This design was run with modified .lib files in place of the original ASAP7 PDK's. Gate delays, capacitances and power were changed (see the excerpt below), so these are not the results of the original ASAP7. The PDK's .lef, .gds and wire RC files are unchanged.

===== config.mk =====
export PLATFORM = asap7
export DESIGN_NAME = alu_arbiter
export DESIGN_NICKNAME = d
export VERILOG_FILES = /design/src/rtl/alu_arbiter_pkg.sv /design/src/rtl/alu_arbiter.sv
export SDC_FILE = /design/constraint.sdc
export NUM_CORES = 1
export LEC_CHECK = 0
export BC_NLDM_LIB_FILES = /design/modified/asap7sc7p5t_AO_RVT_FF_nldm_211120.lib /design/modified/asap7sc7p5t_INVBUF_RVT_FF_nldm_220122.lib /design/modified/asap7sc7p5t_OA_RVT_FF_nldm_211120.lib /design/modified/asap7sc7p5t_SIMPLE_RVT_FF_nldm_211120.lib /design/modified/asap7sc7p5t_SEQ_RVT_FF_nldm_220123.lib
export BUFFER_PORTS_ARGS = -buffer_cell BUFx4_ASAP7_75t_R
export CORE_ASPECT_RATIO = 0.75
export CORE_MARGIN = 1.5
export CORE_UTILIZATION = 35
export CORNER = BC
export CTS_CLUSTER_SIZE = 25
export DETAILED_ROUTE_END_ITERATION = 7
export GPL_TIMING_DRIVEN = 0
export HOLD_SLACK_MARGIN = 3.0
export PLACE_DENSITY = 0.72
export SYNTH_ARGS = -nofsm -noshare
export SYNTH_HDL_FRONTEND = slang
export SYNTH_SLANG_ARGS = --single-unit

===== constraint.sdc =====
# times in ps, capacitances in fF
create_clock -name clk -period 186 [get_ports clk]
set_input_delay 9.3 -clock clk [delete_from_list [all_inputs] [get_ports clk]]
set_output_delay 9.3 -clock clk [all_outputs]
set_load 1 [all_outputs]

===== src/rtl/alu_arbiter_pkg.sv =====
// -----------------------------------------------------------------------------
// alu_arbiter_pkg
// Shared definitions for the ALU arbiter slice: ALU opcode constants, requester
// identifiers, arbiter state encoding and the helper that turns an opcode into
// the hold-counter load value.
// -----------------------------------------------------------------------------
package alu_arbiter_pkg;

   // ALU opcodes (5-bit opCode field)
   localparam logic [4:0] ALUOp_ADD = 5'd0;
   localparam logic [4:0] ALUOp_SUB = 5'd1;
   localparam logic [4:0] ALUOp_AND = 5'd2;
   localparam logic [4:0] ALUOp_OR  = 5'd3;
   localparam logic [4:0] ALUOp_XOR = 5'd4;
   localparam logic [4:0] ALUOp_SLL = 5'd5;
   localparam logic [4:0] ALUOp_SRL = 5'd6;
   localparam logic [4:0] ALUOp_SRA = 5'd7;
   localparam logic [4:0] ALUOp_MUL = 5'd8;
   localparam logic [4:0] ALUOp_MOV = 5'd9;

   // Requester identifiers
   typedef enum logic {
      REQ_CPU = 1'b0,
      REQ_PIX = 1'b1
   } req_e;

   // Arbiter states
   typedef enum logic {
      ST_IDLE = 1'b0,
      ST_EXEC = 1'b1
   } state_e;

   // Counter load value: number of hold cycles minus one. MUL is a multicycle
   // path; everything else, including unknown opcodes, uses the short count.
   function automatic logic [3:0] op_count(input logic [4:0]  op,
                                           input int unsigned mul_cycles,
                                           input int unsigned alu_cycles);
      int unsigned n;
      if (op == ALUOp_MUL) begin
         n = mul_cycles;
      end else begin
         n = alu_cycles;
      end
      return 4'(n - 32'd1);
   endfunction

endpackage


===== src/rtl/alu_arbiter.sv =====
// -----------------------------------------------------------------------------
// alu_arbiter
// Round-robin arbiter sharing one combinational ALU between the CPU datapath
// (port 0) and the pixel engine (port 1). One request is accepted in IDLE; its
// operands are then held on the alu_* outputs for the op's latency, the result
// (and, for the CPU, the flags) is captured, and a one-cycle rsp_valid pulse is
// returned to the owner.
//   clk, reset                      clock, synchronous active-high reset
//   cpu_req_valid/ready, cpu_op/src/dst   CPU request handshake and operands
//   cpu_rsp_valid, cpu_result, cpu_psr    CPU response pulse, result, flags
//   pix_req_valid/ready, pix_op/src/dst   pixel request handshake and operands
//   pix_rsp_valid, pix_result             pixel response pulse, result
//   alu_op/src/dst, alu_result/psr        shared ALU interface
//   busy                                  high while an op is in flight
// -----------------------------------------------------------------------------
module alu_arbiter
   import alu_arbiter_pkg::*;
#(
   parameter int MUL_CYCLES = 3,
   parameter int ALU_CYCLES = 1
)
(
   input  logic        clk,
   input  logic        reset,
   input  logic        cpu_req_valid,
   output logic        cpu_req_ready,
   input  logic [4:0]  cpu_op,
   input  logic [31:0] cpu_src,
   input  logic [31:0] cpu_dst,
   output logic        cpu_rsp_valid,
   output logic [31:0] cpu_result,
   output logic [4:0]  cpu_psr,
   input  logic        pix_req_valid,
   output logic        pix_req_ready,
   input  logic [4:0]  pix_op,
   input  logic [31:0] pix_src,
   input  logic [31:0] pix_dst,
   output logic        pix_rsp_valid,
   output logic [31:0] pix_result,
   output logic [4:0]  alu_op,
   output logic [31:0] alu_src,
   output logic [31:0] alu_dst,
   input  logic [31:0] alu_result,
   input  logic [4:0]  alu_psr,
   output logic        busy
);

   localparam int unsigned MUL_N = MUL_CYCLES;
   localparam int unsigned ALU_N = ALU_CYCLES;

   state_e      state_r;
   logic [3:0]  count_r;
   req_e        owner_r;
   req_e        last_grant_r;
   logic        grant_cpu_s;
   logic        grant_pix_s;

   // Round-robin grant; only meaningful in IDLE, and a tie goes to whichever
   // port did not win last time.
   always_comb begin
      grant_cpu_s = 1'b0;
      grant_pix_s = 1'b0;
      if (state_r == ST_IDLE) begin
         if (cpu_req_valid && pix_req_valid) begin
            if (last_grant_r == REQ_PIX) begin
               grant_cpu_s = 1'b1;
            end else begin
               grant_pix_s = 1'b1;
            end
         end else if (cpu_req_valid) begin
            grant_cpu_s = 1'b1;
         end else if (pix_req_valid) begin
            grant_pix_s = 1'b1;
         end else begin
            grant_cpu_s = 1'b0;
         end
      end else begin
         grant_cpu_s = 1'b0;
      end
   end

   assign cpu_req_ready = grant_cpu_s;
   assign pix_req_ready = grant_pix_s;
   assign busy          = (state_r != ST_IDLE);

   // Arbiter FSM: accept, hold operands while the counter runs, capture and
   // pulse the owner's response.
   always_ff @(posedge clk) begin
      if (reset) begin
         state_r       <= ST_IDLE;
         count_r       <= 4'd0;
         owner_r       <= REQ_CPU;
         last_grant_r  <= REQ_PIX;
         alu_op        <= 5'd0;
         alu_src       <= 32'd0;
         alu_dst       <= 32'd0;
         cpu_result    <= 32'd0;
         cpu_psr       <= 5'd0;
         pix_result    <= 32'd0;
         cpu_rsp_valid <= 1'b0;
         pix_rsp_valid <= 1'b0;
      end else begin
         cpu_rsp_valid <= 1'b0;
         pix_rsp_valid <= 1'b0;
         case (state_r)
            ST_IDLE: begin
               if (grant_cpu_s) begin
                  alu_op       <= cpu_op;
                  alu_src      <= cpu_src;
                  alu_dst      <= cpu_dst;
                  owner_r      <= REQ_CPU;
                  last_grant_r <= REQ_CPU;
                  count_r      <= op_count(cpu_op, MUL_N, ALU_N);
                  state_r      <= ST_EXEC;
               end else if (grant_pix_s) begin
                  alu_op       <= pix_op;
                  alu_src      <= pix_src;
                  alu_dst      <= pix_dst;
                  owner_r      <= REQ_PIX;
                  last_grant_r <= REQ_PIX;
                  count_r      <= op_count(pix_op, MUL_N, ALU_N);
                  state_r      <= ST_EXEC;
               end else begin
                  // alu_* deliberately hold their last values
                  state_r <= ST_IDLE;
               end
            end
            ST_EXEC: begin
               if (count_r != 4'd0) begin
                  count_r <= count_r - 4'd1;
               end else begin
                  if (owner_r == REQ_CPU) begin
                     cpu_result    <= alu_result;
                     cpu_psr       <= alu_psr;
                     cpu_rsp_valid <= 1'b1;
                  end else begin
                     pix_result    <= alu_result;
                     pix_rsp_valid <= 1'b1;
                  end
                  state_r <= ST_IDLE;
               end
            end
            default: begin
               state_r <= ST_IDLE;
               count_r <= 4'd0;
            end
         endcase
      end
   end

endmodule

===== asap7_excerpts/config.mk =====
# Excerpt of asap7/config.mk
# A value set with ?= is a default, which the design's own settings replace.
export DONT_USE_CELLS          = *x1p*_ASAP7* *xp*_ASAP7*
export DONT_USE_CELLS          += SDF* ICG*
export PLACE_DENSITY ?= 0.60
export MIN_ROUTING_LAYER       ?= M2
export MIN_CLK_ROUTING_LAYER   ?= M4
export MAX_ROUTING_LAYER       ?= M7

===== asap7_excerpts/tech.lef =====
# Excerpt of asap7/lef/asap7_tech_1x_201209.lef
LAYER M2
  TYPE ROUTING ;
  DIRECTION HORIZONTAL ;
  WIDTH 0.018 ;
  PITCH 0.045 0.036 ;
END M2
LAYER M3
  TYPE ROUTING ;
  DIRECTION VERTICAL ;
  PITCH 0.036 ;
  WIDTH 0.018 ;
END M3
LAYER M4
  TYPE ROUTING ;
  DIRECTION HORIZONTAL ;
  PITCH 0.048 ;
  WIDTH 0.024 ;
END M4
LAYER M5
  TYPE ROUTING ;
  DIRECTION VERTICAL ;
  PITCH 0.048 ;
  WIDTH 0.024 ;
END M5
LAYER M6
  TYPE ROUTING ;
  DIRECTION HORIZONTAL ;
  PITCH 0.064 ;
  WIDTH 0.032 ;
END M6
LAYER M7
  TYPE ROUTING ;
  DIRECTION VERTICAL ;
  PITCH 0.064 ;
  WIDTH 0.032 ;
  TYPE ROUTING ;
  DIRECTION VERTICAL ;
END M7
# Excerpt of asap7/lef/asap7sc7p5t_28_R_1x_220121a.lef
SITE asap7sc7p5t
  CLASS CORE ;
  SIZE 0.054 BY 0.270 ;
END asap7sc7p5t

===== asap7_excerpts/setRC.tcl =====
# Excerpt of asap7/setRC.tcl
# kohm/um and fF/um, for estimates until the routed wires are extracted.
set_layer_rc -layer M2 -resistance 4.62311E-02 -capacitance 1.84542E-01
set_layer_rc -layer M3 -resistance 3.63251E-02 -capacitance 1.53955E-01
set_layer_rc -layer M4 -resistance 2.03083E-02 -capacitance 1.89434E-01
set_layer_rc -layer M5 -resistance 1.93005E-02 -capacitance 1.71593E-01
set_layer_rc -layer M6 -resistance 1.18619E-02 -capacitance 1.76146E-01
set_layer_rc -layer M7 -resistance 1.25311E-02 -capacitance 1.47030E-01
set_wire_rc -signal -resistance 3.23151E-02 -capacitance 1.73323E-01
set_wire_rc -clock -resistance 5.13971E-02 -capacitance 1.44549E-01

===== asap7_excerpts/modified/cells.lib =====
/* modified .lib (not the original values) */
/* An excerpt, not the whole library; the values are the modified ones that the flow read. Cells:
   for some kinds of gate, the type with the most total area after synthesis of the first run. Some
   cells of the worst setup path after synthesis of the first run are included. Some of that path's
   arcs have their delay table, with only the index points near the path's slews and loads. Where
   several tables fit an arc's edges, the slowest sets its delay; tables that set no delay on this
   path are left out. The other tables are samples, cut to their first index points. All files have
   the units and conditions of the first. Everything else is left out. */
/* /design/modified/asap7sc7p5t_AO_RVT_FF_nldm_211120.lib (modified) */
library (asap7sc7p5t_AO_RVT_FF_nldm_211120) {
  delay_model : table_lookup;
  capacitive_load_unit (1,ff);
  leakage_power_unit : "1pW";
  time_unit : "1ps";
  voltage_unit : "1V";
  nom_voltage : 0.77;
  lu_table_template (delay_template_7x7_x1) {
    variable_1 : input_net_transition;
    variable_2 : total_output_net_capacitance;
  }
  cell (AO21x1_ASAP7_75t_R) {
    area : 0.08748;
    leakage_power () {
      value : 81.1949;
    }
    pin (Y) {
      direction : output;
      function : "(A1 * A2) + (B)";
      timing () {
        related_pin : "A2";
        timing_sense : positive_unate;
        timing_type : combinational;
        cell_rise (delay_template_7x7_x1) {
          index_1 ("5, 10, 20");
          index_2 ("0.72, 1.44");
          values ( \
            "9.78849, 11.5821", \
            "10.8807, 12.6718", \
            "12.5952, 14.4302" \
          );
        }
      }
    }
    pin (A1) {
      direction : input;
      capacitance : 0.527007;
    }
    pin (A2) {
      direction : input;
      capacitance : 0.539047;
    }
    pin (B) {
      direction : input;
      capacitance : 0.539294;
    }
  }
}
/* /design/modified/asap7sc7p5t_INVBUF_RVT_FF_nldm_220122.lib (modified) */
library (asap7sc7p5t_INVBUF_RVT_FF_nldm_211120) {
  lu_table_template (delay_template_7x7_x1) {
    variable_1 : input_net_transition;
    variable_2 : total_output_net_capacitance;
  }
  power_lut_template (power_template_7x7_x1) {
    variable_1 : input_transition_time;
    variable_2 : total_output_net_capacitance;
  }
  cell (BUFx2_ASAP7_75t_R) {
    area : 0.0729;
    leakage_power () {
      value : 91.3275;
    }
    pin (Y) {
      direction : output;
      function : "A";
      internal_power () {
        related_pin : "A";
        rise_power (power_template_7x7_x1) {
          index_1 ("5, 10");
          index_2 ("1.44, 2.88, 5.76");
          values ( \
            "0.144196, 0.150777, 0.157761", \
            "0.13988, 0.14561, 0.152259" \
          );
        }
      }
    }
    pin (A) {
      direction : input;
      capacitance : 0.519338;
    }
  }
  cell (BUFx6f_ASAP7_75t_R) {
    area : 0.1458;
    pin (Y) {
      direction : output;
      function : "A";
      timing () {
        related_pin : "A";
        timing_sense : positive_unate;
        timing_type : combinational;
        cell_fall (delay_template_7x7_x1) {
          index_1 ("10, 20, 40");
          index_2 ("5.76, 11.52, 23.04");
          values ( \
            "11.5378, 13.6637, 17.3998", \
            "13.9252, 16.0122, 19.7462", \
            "17.3943, 19.578, 23.3926" \
          );
        }
      }
    }
    pin (A) {
      direction : input;
      capacitance : 1.19984;
    }
  }
  cell (INVx1_ASAP7_75t_R) {
    area : 0.04374;
    leakage_power () {
      value : 41.0964;
    }
    pin (Y) {
      direction : output;
      function : "!A";
    }
    pin (A) {
      direction : input;
      capacitance : 0.567484;
    }
  }
  cell (INVx6_ASAP7_75t_R) {
    area : 0.11664;
    pin (Y) {
      direction : output;
      function : "!A";
      timing () {
        related_pin : "A";
        timing_sense : negative_unate;
        timing_type : combinational;
        cell_rise (delay_template_7x7_x1) {
          index_1 ("5, 10");
          index_2 ("5.76, 11.52");
          values ( \
            "4.33552, 6.34095", \
            "5.51131, 7.5717" \
          );
        }
      }
    }
    pin (A) {
      direction : input;
      capacitance : 3.20922;
    }
  }
}
/* /design/modified/asap7sc7p5t_OA_RVT_FF_nldm_211120.lib (modified) */
library (asap7sc7p5t_OA_RVT_FF_nldm_211120) {
  lu_table_template (delay_template_7x7_x1) {
    variable_1 : input_net_transition;
    variable_2 : total_output_net_capacitance;
  }
  power_lut_template (power_template_7x7_x1) {
    variable_1 : input_transition_time;
    variable_2 : total_output_net_capacitance;
  }
  cell (OA211x2_ASAP7_75t_R) {
    area : 0.11664;
    leakage_power () {
      value : 137.338;
    }
    pin (Y) {
      direction : output;
      function : "(A1 * B * C) + (A2 * B * C)";
      timing () {
        related_pin : "B";
        timing_sense : positive_unate;
        timing_type : combinational;
        when : "(A1 * !A2 * C)";
        cell_rise (delay_template_7x7_x1) {
          index_1 ("5, 10");
          index_2 ("1.44, 2.88");
          values ( \
            "21.5841, 24.6877", \
            "22.6851, 25.7877" \
          );
        }
      }
      internal_power () {
        related_pin : "C";
        when : "(!A1 * A2 * B)";
        rise_power (power_template_7x7_x1) {
          index_1 ("5, 10, 20");
          index_2 ("1.44, 2.88");
          values ( \
            "0.174147, 0.1787", \
            "0.172532, 0.176931", \
            "0.170528, 0.174244" \
          );
        }
      }
    }
    pin (A1) {
      direction : input;
      capacitance : 0.454579;
    }
    pin (A2) {
      direction : input;
      capacitance : 0.479152;
    }
    pin (B) {
      direction : input;
      capacitance : 0.367094;
    }
    pin (C) {
      direction : input;
      capacitance : 0.375699;
    }
  }
}
/* /design/modified/asap7sc7p5t_SIMPLE_RVT_FF_nldm_211120.lib (modified) */
library (asap7sc7p5t_SIMPLE_RVT_FF_nldm_250407) {
  lu_table_template (delay_template_7x7) {
    variable_1 : input_net_transition;
    variable_2 : total_output_net_capacitance;
  }
  cell (AND2x2_ASAP7_75t_R) {
    area : 0.08748;
    cell_leakage_power : 148.051;
    leakage_power () {
      value : 148.051;
    }
    pin (Y) {
      direction : output;
      function : "(A * B)";
    }
    pin (A) {
      direction : input;
      capacitance : 0.497664;
    }
    pin (B) {
      direction : input;
      capacitance : 0.50777;
    }
  }
  cell (AND5x2_ASAP7_75t_R) {
    area : 0.2916;
    pin (Y) {
      direction : output;
      function : "(A * B * C * D * E)";
      timing () {
        related_pin : "B";
        timing_sense : positive_unate;
        timing_type : combinational;
        cell_rise (delay_template_7x7) {
          index_1 ("5, 10, 20");
          index_2 ("5.76, 11.52");
          values ( \
            "33.5226, 42.9728", \
            "34.6607, 44.0889", \
            "36.8233, 46.2533" \
          );
        }
      }
    }
    pin (A) {
      direction : input;
      capacitance : 0.956234;
    }
    pin (B) {
      direction : input;
      capacitance : 0.913968;
    }
    pin (C) {
      direction : input;
      capacitance : 0.941943;
    }
    pin (D) {
      direction : input;
      capacitance : 0.912639;
    }
    pin (E) {
      direction : input;
      capacitance : 0.902326;
    }
  }
  cell (NAND2x1_ASAP7_75t_R) {
    area : 0.08748;
    cell_leakage_power : 67.181;
    leakage_power () {
      value : 67.181;
    }
    pin (Y) {
      direction : output;
      function : "(!A) + (!B)";
      timing () {
        related_pin : "A";
        timing_sense : negative_unate;
        timing_type : combinational;
        cell_rise (delay_template_7x7) {
          index_1 ("5, 10, 20");
          index_2 ("0.72, 1.44, 2.88");
          values ( \
            "7.44474, 9.36691, 13.1033", \
            "9.01822, 10.9519, 14.7137", \
            "11.8025, 14.1033, 18.0134" \
          );
        }
      }
    }
    pin (A) {
      direction : input;
      capacitance : 0.949502;
    }
    pin (B) {
      direction : input;
      capacitance : 0.950884;
    }
  }
  cell (NOR2x1_ASAP7_75t_R) {
    area : 0.08748;
    cell_leakage_power : 39.4507;
    leakage_power () {
      value : 39.4507;
    }
    pin (Y) {
      direction : output;
      function : "(!A * !B)";
      timing () {
        related_pin : "A";
        timing_sense : negative_unate;
        timing_type : combinational;
        cell_rise (delay_template_7x7) {
          index_1 ("5, 10, 20");
          index_2 ("0.72, 1.44");
          values ( \
            "7.13901, 9.12662", \
            "8.42133, 10.4724", \
            "10.0734, 12.5188" \
          );
        }
      }
    }
    pin (A) {
      direction : input;
      capacitance : 0.795291;
    }
    pin (B) {
      direction : input;
      capacitance : 0.806059;
    }
  }
  cell (OR3x1_ASAP7_75t_R) {
    area : 0.08748;
    cell_leakage_power : 85.1838;
    leakage_power () {
      value : 85.1838;
    }
    pin (Y) {
      direction : output;
      function : "(A) + (B) + (C)";
      timing () {
        related_pin : "A";
        timing_sense : positive_unate;
        timing_type : combinational;
        cell_rise (delay_template_7x7) {
          index_1 ("5, 10");
          index_2 ("0.72, 1.44, 2.88");
          values ( \
            "7.589, 9.17024, 12.134", \
            "8.65807, 10.2413, 13.2108" \
          );
        }
      }
    }
    pin (A) {
      direction : input;
      capacitance : 0.601399;
    }
    pin (B) {
      direction : input;
      capacitance : 0.564132;
    }
    pin (C) {
      direction : input;
      capacitance : 0.594567;
    }
  }
  cell (XOR2x2_ASAP7_75t_R) {
    area : 0.16038;
    cell_leakage_power : 127.753;
    leakage_power () {
      value : 127.753;
    }
    pin (Y) {
      direction : output;
      function : "(A * !B) + (!A * B)";
      timing () {
        related_pin : "A";
        timing_sense : non_unate;
        timing_type : combinational;
        cell_rise (delay_template_7x7) {
          index_1 ("5, 10");
          index_2 ("1.44, 2.88, 5.76");
          values ( \
            "17.6032, 19.5733, 22.927", \
            "18.7214, 20.6946, 24.0476" \
          );
        }
      }
    }
    pin (A) {
      direction : input;
      capacitance : 0.886285;
    }
    pin (B) {
      direction : input;
      capacitance : 0.962749;
    }
  }
}
/* /design/modified/asap7sc7p5t_SEQ_RVT_FF_nldm_220123.lib (modified) */
library (asap7sc7p5t_SEQ_RVT_FF_nldm_220123) {
  lu_table_template (delay_template_7x7) {
    variable_1 : input_net_transition;
    variable_2 : total_output_net_capacitance;
  }
  power_lut_template (passive_power_template_7x1) {
    variable_1 : input_transition_time;
  }
  cell (DFFHQNx1_ASAP7_75t_R) {
    area : 0.2916;
    leakage_power () {
      value : 254.68;
    }
    pin (QN) {
      direction : output;
      function : "IQN";
      timing () {
        related_pin : "CLK";
        timing_sense : non_unate;
        timing_type : rising_edge;
        cell_fall (delay_template_7x7) {
          index_1 ("5, 10");
          index_2 ("0.72, 1.44, 2.88");
          values ( \
            "25.7768, 28.6312, 33.2524", \
            "26.9968, 29.8537, 34.476" \
          );
        }
      }
    }
    pin (CLK) {
      direction : input;
      capacitance : 0.428048;
      internal_power () {
        when : "(!D * !QN)";
        fall_power (passive_power_template_7x1) {
          index_1 ("5, 10, 20");
          values ( \
            "0.576651, 0.571996, 0.567854" \
          );
        }
      }
    }
    pin (D) {
      direction : input;
      capacitance : 0.509507;
    }
    ff (IQN,IQNN) {
      clocked_on : "CLK";
      next_state : "!D";
    }
  }
}

(results with the modified .lib)
## Word-level counts from Yosys, hierarchy flattened

Index checks and enable logic that the tools add are counted.

| operators by class | value |
|---|---|
| add/subtract/negate cells | 3 |
| equal/unequal tests | 4 |
| bitwise gates (word level) | 3 |
| reduce and logical (&&, ||, !) cells | 8 |
| multiplexer cells | 36 |

Operators with widths:

| kind | count |
|---|---|
| two-way mux 32 bit | 4 |
| two-way mux 4 bit | 10 |
| two-way mux 1 bit | 16 |
| subtractor 4 x 1 -> 4 bit (second input constant) | 3 |
| equality test 5 x 4 -> 1 bit (second input constant) | 2 |
| two-way mux 5 bit | 2 |
| one-hot mux 4 bit (2 select lines) | 1 |
| AND reduction 3 bit | 2 |
| two-way mux 2 bit | 2 |
| AND reduction 2 bit | 2 |
| nonzero test 4 bit | 1 |
| != test 3 bit (second input constant) | 1 |
| NOT 1 bit | 3 |
| OR reduction 3 bit | 1 |
| != test 2 x 1 -> 1 bit (second input constant) | 1 |
| one-hot mux 1 bit (2 select lines) | 1 |
| nonzero test 2 bit | 1 |
| logical AND 1 bit | 1 |

| storage, ports and cells | value |
|---|---|
| logic and storage cells | 66 |
| register bits | 147 |
| output and inout port bits | 143 |
| input port bits | 179 |

## Logic depth before layout (Yosys ltp)

Gate-level depths: netlist of the first run.

| logic depth | value |
|---|---|
| word-level depth | 12 |
| mapped depth | 9 |
| mapped depth without buffers | 6 |

## Worst setup path after synthesis of the first run

Ideal clock, no wire load.

| timing path | value |
|---|---|
| path type | reg-to-reg |
| start | register state_r (netlist: busy) |
| end | register cpu_psr[0] |
| clock period less this slack | 151.6 ps |
| cell stages (with the launch flop) | 9 |
| setup time | 11.8 ps |
| path buffers | 4 |
| data arrival time | 139.8 ps |
| slack | 34.4 ps |
| required time | 174.2 ps |
| cells stage by stage | DFFHQNx1 BUFx6f INVx6 AND5x2 BUFx6f BUFx3 AO21x1 OA211x2 BUFx2 |

| on the way | value |
|---|---|
| longest elaborated chain between the ends | 1 |

Ends and longest elaborated chain:

| what | line | text |
|---|---|---|
| start, declared | alu_arbiter.sv:51 | `state_e state_r;` |
| start signal, assigned | alu_arbiter.sv:90 | `state_r <= ST_IDLE;` |
| start signal, assigned | alu_arbiter.sv:114 | `state_r <= ST_EXEC;` |
| start signal, assigned | alu_arbiter.sv:122 | `state_r <= ST_EXEC;` |
| AND reduction 3 bit (no line) | n/a |  |
| end signal, assigned | alu_arbiter.sv:134 | `cpu_psr <= alu_psr;` |
| end, declared | alu_arbiter.sv:32 | `output logic [4:0] cpu_psr,` |

Every way passes these cells.
A chain may end at the register's enable or synchronous reset.

## Worst setup path after layout of the first run

| timing path | value |
|---|---|
| start | register state_r (netlist: busy) |
| end | register cpu_result[0] |

| on the way | value |
|---|---|
| longest elaborated chain between the ends | 1 |

Ends and longest elaborated chain:

| what | line | text |
|---|---|---|
| AND reduction 3 bit (no line) | n/a |  |
| end signal, assigned | alu_arbiter.sv:133 | `cpu_result <= alu_result;` |
| end, declared | alu_arbiter.sv:31 | `output logic [31:0] cpu_result,` |

Every way passes these cells.

## The excerpt's cells in the synthesized netlist of the first run

Instances and area:

| cell | count | area (µm²) |
|---|---|---|
| DFFHQNx1 | 147 | 42.865 |
| OA211x2 | 139 | 16.213 |
| BUFx2 | 158 | 11.518 |
| AO21x1 | 75 | 6.561 |
| INVx1 | 150 | 6.561 |
| AND2x2 | 12 | 1.050 |
| OR3x1 | 7 | 0.612 |
| BUFx6f | 4 | 0.583 |
| NAND2x1 | 6 | 0.525 |
| AND5x2 | 1 | 0.292 |
| XOR2x2 | 1 | 0.160 |
| INVx6 | 1 | 0.117 |
| NOR2x1 | 1 | 0.087 |
| types not in the excerpt (13) | 123 | 15.017 |
| all cells | 825 | 102.162 |

## Cell delays on the worst setup path before layout of the first run

Ideal clock, no wire load.

| launch | value |
|---|---|
| path type | reg-to-reg |
| clock arrival at the launching flip-flop | 0.0 ps |

Arc by arc:

| cell | pins | edges | input slew (ps) | fanout | load capacitance (fF) | cell delay (ps) | arrival at the output (ps) |
|---|---|---|---|---|---|---|---|
| DFFHQNx1 | CLK to QN | rise to fall | 0.0 | 1 | 1.20 | 26.4 | 26.4 |
| BUFx6f | A to Y | fall to fall | 12.7 | 8 | 9.16 | 13.4 | 39.9 |
| INVx6 | A to Y | fall to rise | 8.7 | 7 | 5.10 | 5.0 | 44.8 |
| AND5x2 | B to Y | rise to rise | 5.8 | 4 | 3.19 | 29.5 | 74.3 |
| BUFx6f | A to Y | rise to rise | 18.1 | 10 | 7.23 | 13.3 | 87.6 |
| BUFx3 | A to Y | rise to rise | 8.4 | 10 | 5.39 | 12.9 | 100.6 |
| AO21x1 | A2 to Y | rise to rise | 10.7 | 1 | 0.37 | 10.1 | 110.7 |
| OA211x2 | B to Y | rise to rise | 4.7 | 1 | 0.52 | 19.5 | 130.2 |
| BUFx2 | A to Y | rise to rise | 8.5 | 1 | 0.51 | 9.6 | 139.8 |

| end of the path | value |
|---|---|
| data arrival time | 139.8 ps |
| required time | 174.2 ps |
| slack | 34.4 ps |

(results with the modified .lib)
==> results.md, run 1 <==
* WHS Path Cells at 4
* Critical Path Source: busy
* Fillers at 1,438
* Outcome: finished clean
* Non-Filler Instances at 1,394
* Clock slew seen by the registers of the worst setup and hold paths at 12 ps
* Setup_tns at 0 ps
* Worst-skew pair later-pin latency at 44 ps
* CTS H-tree depth at 4
* Final min period at 168 ps
* Area Overhead vs Synth at 48.4%
* CP endpoint kind: flip-flop
* Fin area at 152 sq um
* Cell Rows at 54
* Fmax at 5970 MHz
* Diodes inserted at 0
* RR Startpoint: busy
* Min-delay worst type: primary input to flip-flop
* Post-Syn Instances at 825
* Number of max-cap violations at 0
* # port buffers at 320
* Final hold vios at 0
* Placed Cells at 1,253
* Cell Pwr Density at 22,600 nW/um^2
* Routed Antenna Nets at 0
* Io pins at 322
* LEAKAGE at 0.123 uW
* Residual DRC at 0
* Fin. max-slew vios at 0
* Startpoint types: flip-flop
* Worst EP required at 225 ps
* Drt pass-1 iters at 4
* Worst r2r path cells at 7
* Warnings from Yosys at 1
* Syn nets at 1,004
* CP max FO at 10
* # clock sinks at 147
* Gpl congestion at 0.561
* Largest net degree at the start of global routing at 17
* Die height at 17.8 microns
* TritonCTS buffer count at 17
* Slew @ Worst Pin at 59.4 ps
* Fin nets at 1,453
* Mapped Area at 102 sq um
* Die outline width at 22.7 microns
* Initial core utilization at 35.6%
* R2R Setup Slk at 18 ps
* Ys flop type: DFFHQNx1
* Total gr overflow at 0
* Vias per cell at 6.54
* Final setup violation count at 0
* Async SR Flop Fraction at 0%
* Relative slew slack at 81.4%
* Critical R2R Capture: cpu_result[0]
* Placed cell area at 138 sq um
* GR Util All Layers at 9.30%
* Yosys cell types at 26
* Syn Area/Cell at 0.124 sq um
* Max Buffers Root-to-Sink at 2
* Max VDD drop at 6.81 mV
* Register area share after synthesis at 42.0%
* CTS root buf: BUFx4
* Total core area at 287 sq um
* #FFs+latches synth at 147
* Avg WL per Cell at 2.27 microns
* Final Total Pwr at 3430 uW
* Cts repair resizes at 0
* RSZ-0062 raised after global routing: false
* Die ar. at 404 sq um
* Number of global-route vias before repair at 8,488
* CTS tree: built
* Clock skew at 2.47 ps
* Iter 0 DRT Violations at 161
* Crit path DAT at 207 ps
* Worst Hold End: cpu_result[8]
* Share of layout cells above drive strength 1 at 69.1%
* Crit share post-route at 90.1%
* Hold path start: alu_result[8]
* DPL Wire Length at 2.49 mm
* First-pass GRT wire length at 4.68 mm
* CP Class: flip-flop to flip-flop
* Total wire length at 3.17 mm
* Vias at 9,112
## logic make-up after synthesis
family / Yosys count / synth area share (%)
buf+inv: 351 / 21.6
simple gates: 40 / 3.91
flops: 147 / 42.0
compound gates: 286 / 32.4
xor+xnor: 1 / 0.157
## worst max-delay path, cell delays in order, from the launching register on
cell	delay (ps)
DFFHQNx1	29
BUFx6f	13
INVx6	5
AND5x2	31
NAND2x1	24
BUFx3	21
OA211x2	24
BUFx2	10
## registers in the layout, summed over array words and instances (netlist names)
name	cells
alu_dst	32
alu_src	32
cpu_result	32
pix_result	32
alu_op	5
cpu_psr	5
count_r	4
busy	1
cpu_rsp_valid	1
last_grant_r	1
owner_r	1
pix_rsp_valid	1
## cell type report
type                       count  area (sq um)  share of cell area, %
buffer                       198          15.3                   10.1
clock buffer                  23          4.61                   3.04
clock inverter                 8         0.962                  0.635
inverter                     153          6.82                   4.50
multi-input combinational    327          37.2                   24.6
sequential                   147          42.9                   28.3
tap                          108          3.15                   2.08
timing repair buffer         430          40.7                   26.8
## report_power, final
part	total, uW	switching [uW]	internal [uW]
sequential	1220	46.9	1180
combinational	1280	561	722
clock	923	453	470
## layout by cell type, fill, tap and decap left out, drive strengths merged
master	netlist	routed
AND4	1	1
AOI221	1	1
OA21	4	4
NOR2	1	1
NAND2	8	8
OR2	3	3
BUF	198	651
OA22	64	64
DFFHQN	147	147
OR3	7	7
AOI21	3	3
AND3	3	3
CKINVDC	0	1
OR5	1	1
XOR2	1	1
OR4	3	3
AO21	75	75
AND2	12	12
AND5	1	1
INV	153	160
OA211	139	139
## Yosys cell counts, types with 4 or more instances
master	n	area share (%)
BUFx2	158	11
OR3x1	7	0.60
OA211x2	139	16
AO21x1	75	6.4
BUFx6f	4	0.57
NAND2x1	6	0.51
DFFHQNx1	147	42
OA22x2	64	9.1
OA21x2	4	0.40
BUFx3	36	3.1
AND2x2	12	1.0
INVx1	150	6.4
## worst max-delay path by stage
stage	cells past startpoint	slack (ps)	end
final	7	18	cpu_result[0]
after global routing	7	11	cpu_result[7]
after detailed placement	7	22	cpu_result[7]
after CTS	7	18	cpu_result[7]
after floorplan	8	34	cpu_psr[0]
after global placement	7	22	cpu_result[7]
## stage by stage
step	hold slack [ps]	util (%)	setup WS, ps
4_1_cts	5.22	52.7	17.6
3_5_place_dp	21.1	48.0	21.6
3_3_place_gp	20.8	48.0	22.0
2_1_floorplan	17.9	-	34.4
5_1_grt	4.66	52.7	11.4
6_report	7.41	52.7	18.4
## repair_timing
item                                   4_1_cts  5_1_grt
endpoints found under the hold margin      139        0
hold buffers                               110        0
setup buffers                                0        0
## layer usage
layer | wire length, microns | track usage [%] | share of wire (%)
M6 | 0 | 0 | 0
M5 | 270 | 4.69 | 8.5
M3 | 1400 | 17.3 | 44
M4 | 291 | 3.71 | 9.2
M7 | 0 | 0 | 0
M2 | 1210 | 20.2 | 38
No activity file was read; power rests on OpenSTA's default activity.
==> inputs of run 2 (changes only) <==
--- a/config.mk
+++ b/config.mk
@@ -14,7 +14,7 @@
 export CTS_CLUSTER_SIZE = 25
 export DETAILED_ROUTE_END_ITERATION = 7
 export GPL_TIMING_DRIVEN = 0
-export HOLD_SLACK_MARGIN = 3.0
+export HOLD_SLACK_MARGIN = 15.0
 export PLACE_DENSITY = 0.72
 export SYNTH_ARGS = -nofsm -noshare
 export SYNTH_HDL_FRONTEND = slang
(results with the modified .lib)
==> results.md, run 2 (same netlist as run 1, synthesis figures left out) <==
* Min-delay worst type: primary input to flip-flop
* CP max FO at 10 (unchanged)
* Worst path cell trace: AND2x2 -> OR2x6 -> BUFx6f -> BUFx3 -> OA22x2 -> OA211x2 -> BUFx2 -> BUFx2
* Cell Rows at 54 (unchanged)
* Vias per cell at 6.30 (-3.6%)
* CTS H-tree depth at 4 (unchanged)
* Iter 0 DRT Violations at 177 (+9.9%)
* Final hold vios at 0 (unchanged)
* Number of global-route vias before repair at 9,354 (+10%)
* Die ar. at 404 sq um (unchanged)
* Outcome: finished clean
* DPL Wire Length at 2.49 mm (unchanged)
* Gpl congestion at 0.561 (unchanged)
* LEAKAGE at 0.131 uW (+6.9%)
* Routed Antenna Nets at 0 (unchanged)
* CTS root buf: BUFx4
* RSZ-0062 raised after global routing: false
* Total gr overflow at 0 (unchanged)
* Crit path top cell by count: BUFx2
* Number of max-cap violations at 0 (unchanged)
* # clock sinks at 147 (unchanged)
* Final hold slack at 17.7 ps (+10.3 ps)
* Total core area at 287 sq um (unchanged)
* Slew @ Worst Pin at 59.3 ps (-0.0726 ps)
* Fin nets at 1,635 (+13%)
* Final setup violation count at 0 (unchanged)
* Fillers at 1,424 (-0.97%)
* Diodes inserted at 0 (unchanged)
* Slowest-stage cell, CP: DFFHQNx1
* Area Overhead vs Synth at 61.3%
* Crit share post-route at 93.6% (+3.5 points)
* CP Class: flip-flop to flip-flop
* Cell Pwr Density at 21,500 nW/um^2 (-5.2%)
* Startpoint types: flip-flop
* Setup_tns at 0 ps (unchanged)
* Avg WL per Cell at 2.15 microns (-5.5%)
* Clock slew seen by the registers of the worst setup and hold paths at 11 ps (about the same)
* Worst EP required at 225 ps (about the same)
* Worst-skew pair later-pin latency at 44 ps (about the same)
* Most common cell after layout, fill and taps aside: BUFx2
* Max Buffers Root-to-Sink at 2 (unchanged)
* Residual DRC at 0 (unchanged)
* Fmax at 5740 MHz (-3.8%)
* Vias at 9,926 (+8.9%)
* First-pass GRT wire length at 4.98 mm (+6.3%)
* Crit path DAT at 213 ps (+6 ps)
* Drt pass-1 iters at 4 (unchanged)
* Initial core utilization at 35.6% (unchanged)
* Largest net degree at the start of global routing at 17 (unchanged)
* Commonest non-fill, non-tap cells in the layout: BUFx2 (451), BUFx4 (321), INVx1 (150), DFFHQNx1 (147), OA211x2 (139)
* Final min period at 174 ps (+6.54 ps)
* CP endpoint kind: flip-flop
* Clock skew at 2.43 ps (-0.0386 ps)
* Total wire length at 3.39 mm (+6.8%)
* Die outline width at 22.7 microns (unchanged)
* Io pins at 322 (unchanged)
* Slowest Stage Delay on Critical Path at 31 ps (about the same)
* Max VDD drop at 7.20 mV (+5.8%)
* Relative slew slack at 81.5% (about the same)
* Share of layout cells above drive strength 1 at 72.9% (+3.8 points)
* Fin. max-slew vios at 0 (unchanged)
* # port buffers at 320 (unchanged)
* Die height at 17.8 microns (unchanged)
* TritonCTS buffer count at 17 (unchanged)
* GR Util All Layers at 9.83% (+0.54 points)
* CTS tree: built
-- run 2: routing by layer --
layer,vias up,wire length (microns),track usage [%]
M7,-,0,0
M2,5057,1240,20.7
M4,270,314,3.73
M6,0,0,0
M1,3911,-,-
M3,686,1550,19.1
M5,2,282,4.75
-- run 2: layout make-up --
cell class              instances  area (sq um)  area share, %
plain buffers                 198          15.3           9.25
inverters                     153          6.82           4.14
repair buffers                612          53.9           32.7
well taps                     108          3.15           1.91
multi-input cells             327          37.2           22.6
flip-flops and latches        147          42.9           26.0
clock inverters                 8         0.962          0.584
clock buffers                  23          4.61           2.80
-- run 2: final timing paths --
| check | start | endpoint | slack (ps) | depth (start not counted) |
|---|---|---|---|---|
| max | last_grant_r | alu_src[9] | 12 | 8 |
| max reg2reg | last_grant_r | alu_src[9] | 12 | 8 |
| min reg2reg | count_r[3] | count_r[3] | 31 | 2 |
| min | alu_result[20] | pix_result[20] | 18 | 5 |
-- run 2: repair_timing --
item	in CTS	in global routing
hold buffers	258	34
setup buffers	0	0
endpoints found under the hold margin	142	27
resized for setup	0	0
-- run 2: worst max-delay path: cells and delay by family (launching register included) --
family | cells | cell delay, ps
AO/OA/AOI/OAI | 2 | 47
buffers and inverters | 4 | 46
flip-flops | 1 | 31
AND/OR/NAND/NOR | 2 | 39
-- run 2: power breakdown --
part | switching, uW | total [uW] | internal [uW]
clock | 454 | 924 | 470
combinational | 599 | 1390 | 790
sequential | 47.5 | 1230 | 1180
total | 1100 | 3540 | 2440
-- run 2: through the flow --
step	std cells	setup WS, ps	power (uW)	instance area, sq um	utilization [%]
after CTS	1542	14.1	3540	162	56.5
after floorplan	825	34.4	2070	102	-
final	1576	11.9	3540	165	57.4
after global placement	1253	22.0	2490	138	48.0
after global routing	1576	6.26	3660	165	57.4
after detailed placement	1253	21.6	2500	138	48.0
==> inputs of run 3 (changes only) <==
--- a/config.mk
+++ b/config.mk
@@ -5,8 +5,10 @@
 export SDC_FILE = /design/constraint.sdc
 export NUM_CORES = 1
 export LEC_CHECK = 0
+export ABC_AREA = 1
 export BC_NLDM_LIB_FILES = /design/modified/asap7sc7p5t_AO_RVT_FF_nldm_211120.lib /design/modified/asap7sc7p5t_INVBUF_RVT_FF_nldm_220122.lib /design/modified/asap7sc7p5t_OA_RVT_FF_nldm_211120.lib /design/modified/asap7sc7p5t_SIMPLE_RVT_FF_nldm_211120.lib /design/modified/asap7sc7p5t_SEQ_RVT_FF_nldm_220123.lib
 export BUFFER_PORTS_ARGS = -buffer_cell BUFx4_ASAP7_75t_R
+export CAP_MARGIN = 20
 export CORE_ASPECT_RATIO = 0.75
 export CORE_MARGIN = 1.5
 export CORE_UTILIZATION = 35
@@ -15,7 +17,7 @@
 export DETAILED_ROUTE_END_ITERATION = 7
 export GPL_TIMING_DRIVEN = 0
 export HOLD_SLACK_MARGIN = 15.0
-export PLACE_DENSITY = 0.72
+export PLACE_DENSITY = 0.71
 export SYNTH_ARGS = -nofsm -noshare
 export SYNTH_HDL_FRONTEND = slang
 export SYNTH_SLANG_ARGS = --single-unit
(results with the modified .lib)
==> results.md, run 3 <==
* Outcome: finished with violations
* Violated checks: negative hold slack
* Clock power share at 27.6% (+1.5 points)
* Slowest-stage cell, CP: DFFHQNx2
* Min-delay worst type: primary input to flip-flop
* Fmax at 5600 MHz (-2.5%)
* Initial core utilization at 35.8% (+0.22 points)
* CTS H-tree depth at 4 (unchanged)
* Async SR Flop Fraction at 0% (unchanged)
* Crit share post-route at 96.0% (+2.4 points)
* Avg WL per Cell at 2.21 microns (+2.8%)
* Gpl congestion at 0.573 (+2.1%)
* Routed Antenna Nets at 0 (unchanged)
* Max Buffers Root-to-Sink at 2 (unchanged)
* Vias per cell at 6.44 (+2.2%)
* Mapped Area at 115 sq um (+12%)
* TritonCTS buffer count at 17 (unchanged)
* Largest net degree at the start of global routing at 20 (+3)
* Drt pass-1 iters at 6 (+2)
* Count leader, synth: INVx1
* Die ar. at 447 sq um (+10%)
* First-pass GRT wire length at 5.70 mm (+14%)
* Final setup violation count at 0 (unchanged)
* Max VDD drop at 6.61 mV (-8.2%)
* Relative slew slack at 85.6% (+4.2 points)
* Share of layout cells above drive strength 1 at 56.0% (-17 points)
* Synth area leader: DFFHQNx1
* Startpoint types: flip-flop
* Die height at 18.7 microns (+5.0%)
* # port buffers at 320 (unchanged)
* Seq pwr share at 35.1% (+0.5 points)
* RSZ-0062 raised after global routing: false
* GR Util All Layers at 10.1% (+0.26 points)
* CTS root buf: BUFx4
* Final hold slack at -7.88 ps (-25.6 ps)
* Cell Rows at 57 (+5.6%)
* Number of global-route vias before repair at 11,000 (+18%)
* Placed Cells at 1,395 (+11%)
* Warnings from Yosys at 1 (unchanged)
* Area Overhead vs Synth at 76.6%
* Residual DRC at 0 (unchanged)
* Clock slew seen by the registers of the worst setup and hold paths at 10 ps (about the same)
* # clock sinks at 147 (unchanged)
* Worst EP required at 177 ps (-48 ps)
* Io pins at 322 (unchanged)
* Total wire length at 4.57 mm (+35%)
* Worst path cell trace: OA21x2 -> AND2x2 -> BUFx3 -> BUFx4
* Crit path DAT at 169 ps (-44 ps)
* Worst r2r path cells at 10 (+2)
* Critical path depth at 4 (-4)
* Iter 0 DRT Violations at 217 (+23%)
* CP max FO at 19 (+9)
* Switching share of power at 35.4% (+4.3 points)
* Top cells by area, synth: DFFHQNx1 (37%), AOI221x1 (11%), AO21x1 (11%), INVx1 (10%), AOI21x1 (8.0%)
* Top cells by count, synth: INVx1 (264), DFFHQNx1 (147), AO21x1 (138)
* CP endpoint kind: output port
* Setup_tns at 0 ps (unchanged)
* Final hold vios at 23 (+23)
* Syn Area/Cell at 0.119 sq um (-3.6%)
* Yosys cell types at 25 (-3.8%)
* Switch Pwr at 1170 uW (+6.0%)
* Total gr overflow at 0 (unchanged)
* Combinational Power Share at 37.3% (-2.0 points)
* Commonest non-fill, non-tap cells in the layout: BUFx2 (708), BUFx4 (321), INVx1 (264), DFFHQNx1 (146), AO21x1 (138)
* Fin. max-slew vios at 0 (unchanged)
* Number of max-cap violations at 0 (unchanged)
* Non-Filler Instances at 2,066 (+31%)
* Slew @ Worst Pin at 46.0 ps (-13.3 ps)
* DPL Wire Length at 2.74 mm (+10%)
* Diodes inserted at 0 (unchanged)
* LEAKAGE at 0.140 uW (+6.5%)
* Worst-skew pair later-pin latency at 46 ps (about the same)
* Cell Pwr Density at 16,300 nW/um^2 (-24%)
* Slowest Stage Delay on Critical Path at 37 ps (+6 ps)
* Pint at 2130 uW (-13%)
* CTS tree: built
* Fin nets at 2,118 (+30%)
* CP delay by family, top: buffers and inverters
* Synth top area share at 37.4% (-4.6 points)
* CP Class: flip-flop to output port
* Total core area at 321 sq um (+12%)
* Die outline width at 23.9 microns (+5.2%)
* Syn nets at 1,140 (+14%)
* #FFs+latches synth at 147 (unchanged)
* WHS Path Cells at 4 (-1)
* Post-Syn Instances at 961 (+16%)
* Clock skew at 3.43 ps (+0.996 ps)
* Ys flop type: DFFHQNx1
* Buf+Inv Stages, Crit Path at 2 (-2)
* Vias at 13,300 (+34%)
* Final min period at 179 ps (+4.50 ps)
* Most common cell after layout, fill and taps aside: BUFx2
* Register area share after synthesis at 37.4% (-4.6 points)
-- run 3: through the flow --
step                worst slack, ps  hold slack (ps)  power, uW  instance area (sq um)  util (%)
global placement               23.3             26.2       2080                    151      47.0
finish                         7.41            -7.88       3300                    203      63.2
global route                  0.768            -10.0       3400                    203      63.2
floorplan                      39.9             12.9       1750                    115         -
CTS                            1.59            -16.6       3100                    177      55.2
detailed placement             22.9             26.4       2080                    151      47.0
-- run 3: logic make-up after synthesis --
family | Yosys count | synth area share [%]
buf+inv | 355 | 16.4
compound gates | 291 | 31.1
flops | 147 | 37.4
simple gates | 168 | 15.2
-- run 3: final timing paths --
path               startpoint            end  slack [ps]
hold / removal    pix_src[29]    alu_src[29]          -8
setup reg to reg         busy     cpu_psr[0]          10
hold reg to reg     alu_op[3]      alu_op[3]          30
setup / recovery         busy  pix_req_ready           7
-- run 3: worst register-to-register path, stage delays in order (launching register included) --
cell and delay, ps:
DFFHQNx2 37, BUFx3 14, NOR2x2 10, NAND2x2 16, INVx3 7, NAND2x2 10, NOR2x2 21, BUFx6f 20
AO21x1 15, AOI21x1 7, BUFx2 11
-- run 3: power by group through the flow --
stage | Sequential [uW] | Clock, uW | Combinational, uW
global placement | 1170 | 0 | 903
global route | 1160 | 953 | 1280
floorplan | 1170 | 0 | 579
finish | 1160 | 911 | 1230
detailed placement | 1180 | 0 | 908
CTS | 1150 | 913 | 1040
-- run 3: area by class of cell --
cell class / instances / area, sq um
inverter: 268 / 11.8
buffer: 86 / 6.90
tap: 114 / 3.32
timing repair buffer: 960 / 79.4
fill: 1387 / 118
sequential: 147 / 42.9
clock inverter: 10 / 0.860
multi-input combinational: 459 / 53.2
clock buffer: 22 / 4.32
-- run 3: repair_timing --
item / in CTS / in global routing
setup endpoints to repair: 2 / 2
setup buffers: 3 / 1
gates resized for setup: 1 / 2
endpoints found under the hold margin: 147 / 145
hold buffers: 289 / 347
pin swaps: 1 / 1
-- run 3: layer usage --
metal | wire length (microns) | GRT usage (%) | share of wire, % | up-vias
M1 | - | - | - | 5145
M2 | 1530 | 21.6 | 34 | 6897
M3 | 2200 | 19.0 | 48 | 974
M4 | 520 | 4.82 | 11 | 277
M5 | 310 | 4.29 | 6.8 | 2
M6 | 0 | 0 | 0 | 2
M7 | 6 | 0 | 0.13 | -
